===== config.mk =====
export PLATFORM = ihp-sg13g2
export DESIGN_NAME = pps_timebase_flat
export DESIGN_NICKNAME = d
export VERILOG_FILES = /design/src/rtl/pps_timebase_pkg.sv /design/src/rtl/pps_timebase_if.sv /design/src/rtl/pps_edge_sync.sv /design/src/rtl/pps_timebase.sv /design/src/flat_wrapper.sv
export SDC_FILE = /design/constraint.sdc
export NUM_CORES = 1
export LEC_CHECK = 0
export BUFFER_PORTS_ARGS = -buffer_cell sg13g2_buf_2
export CORE_MARGIN = 24
export CORE_UTILIZATION = 45
export CTS_CLUSTER_DIAMETER = 40
export DETAILED_ROUTE_END_ITERATION = 10
export GPL_TIMING_DRIVEN = 0
export PLACE_DENSITY = 0.66
export SYNTH_ARGS = -nofsm -noshare
export SYNTH_HDL_FRONTEND = slang
export SYNTH_SLANG_ARGS = --single-unit

===== constraint.sdc =====
create_clock -name clk -period 2.8 [get_ports clk]
set_input_delay 0.14 -clock clk [delete_from_list [all_inputs] [get_ports clk]]
set_output_delay 0.14 -clock clk [all_outputs]
set_load 0.02 [all_outputs]

===== src/rtl/pps_timebase_pkg.sv =====
// Shared constants for the PPS-disciplined timebase: FSM state encodings and
// the saturating error-counter helper.
package pps_timebase_pkg;

  typedef logic [1:0] state_t;

  localparam state_t HUNT = 2'd0;
  localparam state_t LOCK = 2'd1;
  localparam state_t HOLD = 2'd2;

  localparam int ERR_W = 8;
  localparam logic [ERR_W-1:0] ERR_MAX = '1;

  function automatic logic [ERR_W-1:0] err_sat_inc(input logic [ERR_W-1:0] cnt);
    return (cnt == ERR_MAX) ? cnt : cnt + 1'b1;
  endfunction

endpackage


===== src/rtl/pps_timebase_if.sv =====
// Bus bundle for pps_timebase. Optional timestamp latch signals exist only
// when PPS_TIMEBASE_LATCH_EN is defined.
interface pps_timebase_if
  import pps_timebase_pkg::*;
#(
  parameter int CNT_W = 32,
  parameter int SEC_W = 32
);
  // sec_load is a single-cycle strobe qualifying sec_load_val; ts_req is a
  // single-cycle strobe answered by ts_valid exactly one cycle later.
  // There is no backpressure on either path.
  logic             pps_in;
  logic             sec_load;
  logic [SEC_W-1:0] sec_load_val;
  logic [CNT_W-1:0] sub_cnt;
  logic [SEC_W-1:0] sec_cnt;
  logic             pps_pulse;
  logic             pps_valid;
  logic             pps_miss;
  logic [ERR_W-1:0] err_cnt;
  state_t           state;
`ifdef PPS_TIMEBASE_LATCH_EN
  logic             ts_req;
  logic [SEC_W-1:0] ts_sec;
  logic [CNT_W-1:0] ts_sub;
  logic             ts_valid;

  modport master (
    output pps_in, sec_load, sec_load_val, ts_req,
    input  sub_cnt, sec_cnt, pps_pulse, pps_valid, pps_miss, err_cnt, state,
           ts_sec, ts_sub, ts_valid
  );
  modport slave (
    input  pps_in, sec_load, sec_load_val, ts_req,
    output sub_cnt, sec_cnt, pps_pulse, pps_valid, pps_miss, err_cnt, state,
           ts_sec, ts_sub, ts_valid
  );
`else
  modport master (
    output pps_in, sec_load, sec_load_val,
    input  sub_cnt, sec_cnt, pps_pulse, pps_valid, pps_miss, err_cnt, state
  );
  modport slave (
    input  pps_in, sec_load, sec_load_val,
    output sub_cnt, sec_cnt, pps_pulse, pps_valid, pps_miss, err_cnt, state
  );
`endif
endinterface


===== src/rtl/pps_edge_sync.sv =====
// Two-flop synchroniser for the asynchronous PPS input followed by a
// rising-edge detector; edge_pulse is high for one clk cycle per rise.
module pps_edge_sync (
  input  logic clk,
  input  logic rst,
  input  logic d,
  output logic edge_pulse
);

  logic meta;
  logic sync;
  logic sync_q;

  always_ff @(posedge clk) begin
    if (rst) begin
      meta   <= 1'b0;
      sync   <= 1'b0;
      sync_q <= 1'b0;
    end else begin
      meta   <= d;
      sync   <= meta;
      sync_q <= sync;
    end
  end

  assign edge_pulse = sync & ~sync_q;

endmodule


===== src/rtl/pps_timebase.sv =====
// PPS-disciplined {seconds, sub-second cycle} timebase with window checking
// and holdover. Define PPS_TIMEBASE_LATCH_EN to add the timestamp latch port.
module pps_timebase
  import pps_timebase_pkg::*;
#(
  parameter int CLK_FREQ = 300000000,
  parameter int PPS_TOL  = 1000,
  parameter int CNT_W    = 32,
  parameter int SEC_W    = 32
) (
  input logic           clk,
  input logic           rst,
  pps_timebase_if.slave bus
);

  localparam logic [CNT_W-1:0] WIN_LO = CNT_W'(CLK_FREQ - 1 - PPS_TOL);
  localparam logic [CNT_W-1:0] WIN_HI = CNT_W'(CLK_FREQ - 1 + PPS_TOL);
  localparam logic [CNT_W-1:0] WRAP   = CNT_W'(CLK_FREQ - 1);
  localparam logic [CNT_W-1:0] TOL    = CNT_W'(PPS_TOL);
  localparam logic [CNT_W-1:0] ONE    = CNT_W'(1);

  state_t           state;
  state_t           state_n;
  logic [CNT_W-1:0] sub;
  logic [CNT_W-1:0] sub_n;
  logic [SEC_W-1:0] sec;
  logic [SEC_W-1:0] load_val;
  logic [SEC_W-1:0] load_next;
  logic             armed;
  logic             load_hit;
  logic             pulse;
  logic             bump;
  logic             err_inc;
  logic [ERR_W-1:0] err;
  logic             pps_edge;

  pps_edge_sync u_sync (
    .clk        (clk),
    .rst        (rst),
    .d          (bus.pps_in),
    .edge_pulse (pps_edge)
  );

  // bump marks a second boundary: SEC_CNT advance (or load) plus PPS_PULSE.
  always_comb begin
    state_n = state;
    sub_n   = sub + ONE;
    bump    = 1'b0;
    err_inc = 1'b0;
    case (state)
      HUNT: begin
        sub_n = '0;
        if (pps_edge) begin
          bump    = 1'b1;
          state_n = LOCK;
        end
      end
      LOCK: begin
        if (pps_edge) begin
          if (sub >= WIN_LO) begin
            sub_n = '0;
            bump  = 1'b1;
          end else begin
            err_inc = 1'b1;
          end
        end else if (sub == WIN_HI) begin
          // Missing edge: the late boundary is PPS_TOL cycles old already.
          sub_n   = TOL;
          bump    = 1'b1;
          state_n = HOLD;
        end
      end
      HOLD: begin
        if (sub == WRAP) begin
          sub_n = '0;
          bump  = 1'b1;
        end
        if (pps_edge) begin
          if (sub <= TOL) begin
            // Edge just after a virtual boundary: realign without a new second.
            sub_n   = '0;
            bump    = 1'b0;
            state_n = LOCK;
          end else if (sub >= WIN_LO) begin
            sub_n   = '0;
            bump    = 1'b1;
            state_n = LOCK;
          end else begin
            err_inc = 1'b1;
          end
        end
      end
      default: begin
        sub_n   = '0;
        state_n = HUNT;
      end
    endcase
  end

  // A load in the boundary cycle itself applies to that boundary.
  assign load_hit  = armed | bus.sec_load;
  assign load_next = bus.sec_load ? bus.sec_load_val : load_val;

  always_ff @(posedge clk) begin
    if (rst) begin
      state    <= HUNT;
      sub      <= '0;
      sec      <= '0;
      armed    <= 1'b0;
      load_val <= '0;
      pulse    <= 1'b0;
      err      <= '0;
    end else begin
      state <= state_n;
      sub   <= sub_n;
      pulse <= bump;
      armed <= bump ? 1'b0 : load_hit;
      if (bus.sec_load) load_val <= bus.sec_load_val;
      if (bump) sec <= load_hit ? load_next : sec + SEC_W'(1);
      if (err_inc) err <= err_sat_inc(err);
    end
  end

  assign bus.sub_cnt   = sub;
  assign bus.sec_cnt   = sec;
  assign bus.pps_pulse = pulse;
  assign bus.pps_valid = (state == LOCK);
  assign bus.pps_miss  = (state == HOLD);
  assign bus.err_cnt   = err;
  assign bus.state     = state;

`ifdef PPS_TIMEBASE_LATCH_EN
  logic [SEC_W-1:0] ts_sec;
  logic [CNT_W-1:0] ts_sub;
  logic             ts_valid;

  always_ff @(posedge clk) begin
    if (rst) begin
      ts_sec   <= '0;
      ts_sub   <= '0;
      ts_valid <= 1'b0;
    end else begin
      ts_valid <= bus.ts_req;
      if (bus.ts_req) begin
        ts_sec <= sec;
        ts_sub <= sub;
      end
    end
  end

  assign bus.ts_sec   = ts_sec;
  assign bus.ts_sub   = ts_sub;
  assign bus.ts_valid = ts_valid;
`endif

endmodule


===== src/flat_wrapper.sv =====
// flat-port wrapper written by rule: the top's interface ports become plain ports
module pps_timebase_flat import pps_timebase_pkg::*;
#(
  parameter int CLK_FREQ = 300000000,
  parameter int PPS_TOL  = 1000,
  parameter int CNT_W    = 32,
  parameter int SEC_W    = 32
)
  (clk, rst, bus_pps_in, bus_sec_load, bus_sec_load_val, bus_sub_cnt, bus_sec_cnt, bus_pps_pulse, bus_pps_valid, bus_pps_miss, bus_err_cnt, bus_state);
  pps_timebase_if #(.CNT_W(CNT_W), .SEC_W(SEC_W)) bus_i ();
  input logic clk;
  input logic rst;
  input wire logic [$bits(bus_i.pps_in)-1:0] bus_pps_in;
  input wire logic [$bits(bus_i.sec_load)-1:0] bus_sec_load;
  input wire logic [$bits(bus_i.sec_load_val)-1:0] bus_sec_load_val;
  output wire logic [$bits(bus_i.sub_cnt)-1:0] bus_sub_cnt;
  output wire logic [$bits(bus_i.sec_cnt)-1:0] bus_sec_cnt;
  output wire logic [$bits(bus_i.pps_pulse)-1:0] bus_pps_pulse;
  output wire logic [$bits(bus_i.pps_valid)-1:0] bus_pps_valid;
  output wire logic [$bits(bus_i.pps_miss)-1:0] bus_pps_miss;
  output wire logic [$bits(bus_i.err_cnt)-1:0] bus_err_cnt;
  output wire logic [$bits(bus_i.state)-1:0] bus_state;
  assign bus_i.pps_in = bus_pps_in;
  assign bus_i.sec_load = bus_sec_load;
  assign bus_i.sec_load_val = bus_sec_load_val;
  assign bus_sub_cnt = bus_i.sub_cnt;
  assign bus_sec_cnt = bus_i.sec_cnt;
  assign bus_pps_pulse = bus_i.pps_pulse;
  assign bus_pps_valid = bus_i.pps_valid;
  assign bus_pps_miss = bus_i.pps_miss;
  assign bus_err_cnt = bus_i.err_cnt;
  assign bus_state = bus_i.state;
  pps_timebase #(.CLK_FREQ(CLK_FREQ), .PPS_TOL(PPS_TOL), .CNT_W(CNT_W), .SEC_W(SEC_W)) u_core (.clk(clk), .rst(rst), .bus(bus_i));
endmodule

==> results of run 1 <==
-- worst min-delay path, stage by stage --
cell and delay, ps:
buf_2 60, nand2_1 40, a21oi_1 50
-- cells in the mapped netlist --
| cell | instances | area share |
|---|---|---|
| nor2_2 | 4 | 0.0036 |
| a21o_1 | 12 | 0.013 |
| a21oi_1 | 55 | 0.042 |
| nor4_1 | 10 | 0.0091 |
| and2_1 | 8 | 0.0060 |
| nand2b_1 | 19 | 0.014 |
| a22oi_1 | 13 | 0.012 |
| nand2_1 | 71 | 0.043 |
| a221oi_1 | 13 | 0.016 |
| buf_2 | 11 | 0.0083 |
| a21oi_2 | 3 | 0.0036 |
| o21ai_1 | 75 | 0.057 |
| or3_1 | 15 | 0.016 |
| nor4_2 | 1 | 0.0018 |
| and4_1 | 4 | 0.0048 |
| nor3_2 | 5 | 0.0068 |
| buf_8 | 5 | 0.0098 |
| xor2_1 | 20 | 0.024 |
| mux2_1 | 20 | 0.030 |
| tiehi | 1 | 0.00060 |
| nand3b_1 | 4 | 0.0042 |
| nand3_1 | 60 | 0.045 |
| inv_1 | 27 | 0.012 |
| xnor2_1 | 10 | 0.012 |
| nor3_1 | 16 | 0.012 |
| nor2b_2 | 1 | 0.0011 |
| nor2_1 | 65 | 0.039 |
| buf_4 | 11 | 0.013 |
| nand4_1 | 22 | 0.020 |
| dfrbpq_1 | 111 | 0.45 |
| and3_1 | 9 | 0.0095 |
| nor2b_1 | 35 | 0.026 |
| or2_1 | 10 | 0.0076 |
| buf_1 | 39 | 0.024 |
-- through the flow --
stage,cell area (um^2),utilization,std cells,power (mW)
global placement,13800,0.533,1005,2.47
CTS,14900,0.576,1068,3.81
floorplan,12800,-,895,2.39
global route,14900,0.576,1069,3.89
detailed placement,14100,0.545,1047,2.49
finish,14900,0.576,1069,3.79
-- logic make-up (layout without fill, tap and decap cells) --
group / Yosys count / after routing / synth area share
AO/OA/AOI/OAI: 171 / 171 / 0.142
AND/OR/NAND/NOR: 359 / 359 / 0.271
flip-flops: 111 / 111 / 0.453
multiplexers: 20 / 20 / 0.0302
buffers and inverters: 93 / 267 / 0.0672
other: 1 / 111 / 0.000604
XOR/XNOR: 30 / 30 / 0.0363
-- worst min path at each step --
stage | startpoint | end | slack [ps] | cells past startpoint
3_5_place_dp | u_core.u_sync.meta | u_core.u_sync.sync | 250 | 1
5_1_grt | bus_sec_load_val[31] | u_core.load_val[31] | 9 | 3
6_report | bus_sec_load_val[29] | u_core.load_val[29] | 20 | 3
3_3_place_gp | u_core.u_sync.meta | u_core.u_sync.sync | 250 | 1
4_1_cts | bus_sec_load_val[29] | u_core.load_val[29] | 1 | 3
2_1_floorplan | bus_pps_in | u_core.u_sync.meta | 230 | 1
-- final cells by class --
| type | instances | area [um^2] |
|---|---|---|
| Fill cell | 1502 | 11000 |
| Multi-Input combinational cell | 580 | 5760 |
| Sequential cell | 111 | 5440 |
| Timing Repair Buffer | 156 | 1370 |
| Tie cell | 111 | 806 |
| Clock buffer | 17 | 749 |
| Buffer | 66 | 660 |
| Inverter | 27 | 147 |
| Clock inverter | 1 | 5.44 |
-- per-layer routing --
layer	vias up	global-route usage	share of wire
Metal5	-	0	0.00013
Metal4	2	0.00117	0.033
Metal3	158	0.162	0.50
Metal2	2799	0.202	0.47
Metal1	3272	-	-
-- power breakdown --
group / switching, mW / internal, mW
clock: 0.455 / 0.857
sequential: 0.0173 / 2.20
combinational: 0.158 / 0.102
total: 0.629 / 3.16
-- state kept, by name, summed over array words and instances (netlist names) --
| name | flops |
|---|---|
| u_core.bus.sec_cnt | 32 |
| u_core.bus.sub_cnt | 32 |
| u_core.load_val | 32 |
| u_core.bus.err_cnt | 8 |
| u_core.bus.state | 2 |
| u_core.armed | 1 |
| u_core.bus.pps_pulse | 1 |
| u_core.u_sync.meta | 1 |
| u_core.u_sync.sync | 1 |
| u_core.u_sync.sync_q | 1 |
-- repair_timing --
item | 4_1_cts | 5_1_grt
hold endpoints to repair | 3 | 1
setup buffers | 0 | 0
hold buffers | 3 | 1
==> impl_metrics.toml, run 1 <==
[setup_path]
timing.rr.end = "u_core.bus.sec_cnt[16]"
crit_end = "u_core.bus.sec_cnt[16]"
crit_family = "buffers and inverters"
start_kind = "flip-flop"
critPathRequiredTime_ps = 2970
critPathMaxStageDelay_ps = 250
startpoint = "u_core.bus.sub_cnt[0]"
worstReg2RegStart = "u_core.bus.sub_cnt[0]"
rrSetupSlack_ps = 390
path_buf_inv = 7
cp_num_cells = 14
r2r_cells = 14
crit_slowest_cell = "dfrbpq_1"
worstPathMaxFanout = 8
worstSetupEndpointType = "flip-flop"
path_common_cell = "buf_1"
crit_chain = "and3_1 > buf_2 > and3_1 > buf_4 > buf_1 > nand3b_1 > a21oi_2 > nand2b_1 > buf_4 > buf_1 > buf_8 > buf_1 > nand3_1 > a21oi_1"
crit_type = "flip-flop to flip-flop"
arrival_ps = 2580

[final_layout]
mostFrequentLayoutCell = "buf_2"
drive_gt1_frac = 0.157
final_cell_mix = "buf_2, dfrbpq_1, tiehi"
syn_to_final_growth_pct = 24.3
diodes = 0
finalNetCount = 1106

[power_and_ir_drop]
peakVddDrop_mv = 5.68
leakage_nw = 750
power_density_mw_per_mm2 = 254

[detailed_routing]
num_vias = 6231
postRouteAntennaNets = 0
route.metal4.wl_um = 982
dr_wl_metal3_um = 15000
drc = 0
first_iter_violations = 443
detail_route.wl_per_cell_um = 28.0
wl_metal2_um = 13900
wirelength_um = 29900
via_per_inst = 5.83
drt_pass1_iterations = 4

[yosys]
syn_inst = 785
yosysUniqueCellTypes = 34
avgSynthCellArea_um2 = 15.3
ys_ff_latch = 111
syn-cell-area_mm2 = 0.0120
ys_seq_area_frac = 0.453
synth_warnings = 1

[global_routing]
grt_start_max_net_pins = 17
grt_first_pass_wirelength_um = 45600
grt_use_total = 0.0903
grt_pass1_vias = 6620
grt_antenna_before_repair = 0
grt.overflow.total = 0

[clocking]
root_buffer = "buf_8"
clk_pin_slew_worst_paths_ps = 30
cts-htree-levels = 4
cts.path.max_buffers = 2
clock_sinks = 111
cts_resized = 0
cts_tree = "done"
worstSkewPairLatency_ps = 300
cts_inserted_buffers = 17

[place]
pre_cts_slack_ps = 445
routabilityCongestion = 0.530
port_buffers = 110
hpwl_um = 24200

[sta]
hold_viol_final = 0
holdWs_ps = 23.3
setup_ws_ps = 391
fin_crit_sh = 0.860
finalMaxSlewViolations = 0
worst_slew_pin_slew_ps = 471
drv_fanout = 1
relSlewSlack = 0.812
rsz0062_at_grt = "false"
finalSetupViolations = 0
fmax_mhz = 415
finalClockSkew_ps = 4.96
final.setup.tns_ps = 0
min_period_ps = 2410

[flow_run]
cap_violations = 0

[floorplanning]
tap_cells = 0
fp.dieW_um = 211
coreArea_mm2 = 0.0259
fp.dieH_um = 211
dieArea_mm2 = 0.0447
io-pin-count = 113
row_count = 42
start_util = 0.463

[min_path]
hold_class = "input port to flip-flop"

[run_status]
failed_checks = "max-fanout violations"
status = "complete, but fails checks"
No activity file was read; power rests on OpenSTA's default activity.
==> inputs of run 2 (changes only) <==
--- a/config.mk
+++ b/config.mk
@@ -12,6 +12,7 @@
 export DETAILED_ROUTE_END_ITERATION = 10
 export GPL_TIMING_DRIVEN = 0
 export PLACE_DENSITY = 0.66
+export SETUP_SLACK_MARGIN = 0.4
 export SYNTH_ARGS = -nofsm -noshare
 export SYNTH_HDL_FRONTEND = slang
 export SYNTH_SLANG_ARGS = --single-unit
==> run 2 against run 1 <==
Effect of this change: the run still ends with max-fanout violations unresolved; final cell count rose by 0.19%; clock power barely moved; register-to-register slack better by 200 ps; critical endpoint is now u_core.bus.sec_cnt[28].
==> impl_metrics.toml, run 2 (synthesized netlist as in run 1, its figures left out) <==
[sta]
fmax_mhz = 453
fin_crit_sh = 0.788
finalSetupViolations = 0
min_period_ps = 2210
relSlewSlack = 0.809
finalClockSkew_ps = 4.88
rsz0062_at_grt = "false"
drv_fanout = 1
final.setup.tns_ps = 0
worst_slew_pin_slew_ps = 479
hold_viol_final = 0
finalMaxSlewViolations = 0
setup_ws_ps = 595

[setup_path]
r2r_cells = 13
worstPathMaxFanout = 8
start_kind = "flip-flop"
timing.rr.end = "u_core.bus.sec_cnt[28]"
arrival_ps = 2370
worstReg2RegStart = "u_core.bus.sub_cnt[0]"
critPathRequiredTime_ps = 2960
rrSetupSlack_ps = 590
worstSetupEndpointType = "flip-flop"
crit_type = "flip-flop to flip-flop"

[power_and_ir_drop]
leakage_nw = 750
power_density_mw_per_mm2 = 253
p_total_mw = 3.79
clkPwrFrac = 0.346
swShare = 0.166
p_int_mw = 3.16
peakVddDrop_mv = 5.68
power_frac_comb = 0.069
p_switching_uw = 628
power_frac_seq = 0.585

[floorplanning]
fp.dieH_um = 211
tap_cells = 0
dieArea_mm2 = 0.0447
start_util = 0.463
io-pin-count = 113
row_count = 42
coreArea_mm2 = 0.0259
fp.dieW_um = 211

[run_status]
status = "complete, but fails checks"
failed_checks = "max-fanout violations"

[final_layout]
diodes = 0
finalNonFillerCells = 1071
finalNetCount = 1108
final_area_mm2 = 0.0149
mostFrequentLayoutCell = "buf_2"
final_cell_mix = "buf_2, dfrbpq_1, tiehi"
n_fill_cell = 1500
syn_to_final_growth_pct = 24.5
drive_gt1_frac = 0.158

[place]
post-place-cells = 1047
routabilityCongestion = 0.530
placed_area_mm2 = 0.0141
port_buffers = 110
pre_cts_slack_ps = 445
hpwl_um = 24200

[min_path]
worstHoldPathCells = 3
hold_class = "input port to flip-flop"
worstHoldEndpoint = "u_core.load_val[29]"
holdCritStartpoint = "bus_sec_load_val[29]"

[global_routing]
grt_antenna_before_repair = 0
grt.overflow.total = 0
grt_use_total = 0.0903
grt_start_max_net_pins = 17
grt_pass1_vias = 6620
grt_first_pass_wirelength_um = 45600

[detailed_routing]
num_vias = 6249
wirelength_um = 29900
dr_wl_metal3_um = 15000
via_per_inst = 5.83
drc = 0
postRouteAntennaNets = 0
route.metal4.wl_um = 949
first_iter_violations = 416
detail_route.wl_per_cell_um = 28.0
drt_pass1_iterations = 4
wl_metal2_um = 14000

[clocking]
root_buffer = "buf_8"
cts.path.max_buffers = 2
clock_sinks = 111
clk_pin_slew_worst_paths_ps = 30
worstSkewPairLatency_ps = 300
cts-htree-levels = 4
cts_tree = "done"
cts_inserted_buffers = 17

[flow_run]
cap_violations = 0
## run 2: how the worst max path moves through the flow
stage | cells after the start | slack (ps) | end | startpoint
after floorplan | 10 | 1270 | u_core.bus.sec_cnt[15] | u_core.bus.sub_cnt[0]
after global placement | 10 | 1000 | u_core.bus.sec_cnt[20] | u_core.bus.sub_cnt[8]
after detailed placement | 14 | 440 | u_core.bus.sec_cnt[4] | u_core.bus.sub_cnt[0]
after CTS | 14 | 410 | u_core.bus.sec_cnt[16] | u_core.bus.sub_cnt[0]
after global routing | 13 | 410 | u_core.bus.sec_cnt[28] | u_core.bus.sub_cnt[0]
final | 13 | 590 | u_core.bus.sec_cnt[28] | u_core.bus.sub_cnt[0]
## run 2: per-layer routing
metal / up-vias / GRT usage / share of wire
Metal5: - / 0 / 0.00057
Metal2: 2811 / 0.202 / 0.47
Metal4: 5 / 0.00117 / 0.032
Metal1: 3278 / - / -
Metal3: 155 / 0.162 / 0.50
## run 2: layout make-up
| class | instances | area (um^2) | area share |
|---|---|---|---|
| Tie cell | 111 | 806 | 0.0539 |
| Multi-Input combinational cell | 580 | 5760 | 0.385 |
| Inverter | 27 | 147 | 0.00983 |
| Timing Repair Buffer | 158 | 1380 | 0.0926 |
| Clock buffer | 17 | 749 | 0.0501 |
| Sequential cell | 111 | 5440 | 0.364 |
| Clock inverter | 1 | 5.44 | 0.000364 |
| Buffer | 66 | 660 | 0.0442 |
## run 2: critical path, cell delays in order (launching register included)
cell and delay, ps:
dfrbpq_1 250, and3_1 150, buf_2 100, and3_1 120, buf_4 100, buf_1 170
nand3b_1 140, a21oi_2 90, buf_1 210, nor2_1 100, nor2_2 130, buf_4 140
buf_1 220, a221oi_1 140
## run 2: timing repair
item / 4_1_cts / 5_1_grt
endpoints found under the hold margin: 3 / 1
hold buffers: 3 / 1
setup buffers: 0 / 2
gates resized for setup: 0 / 1
endpoints found under the setup margin: 0 / 10
## run 2: power groups by stage
stage          combinational (mW)  clock (mW)  sequential [mW]
2_1_floorplan               0.150           0             2.24
3_3_place_gp                0.235           0             2.23
3_5_place_dp                0.253           0             2.23
4_1_cts                     0.257        1.34             2.21
5_1_grt                     0.287        1.39             2.22
6_report                    0.260        1.31             2.21
## run 2: stage by stage
stage,hold WS [ps],utilization
after floorplan,230,-
after global placement,249,0.533
after detailed placement,250,0.545
after CTS,1.28,0.576
after global routing,8.73,0.577
final,23.4,0.577
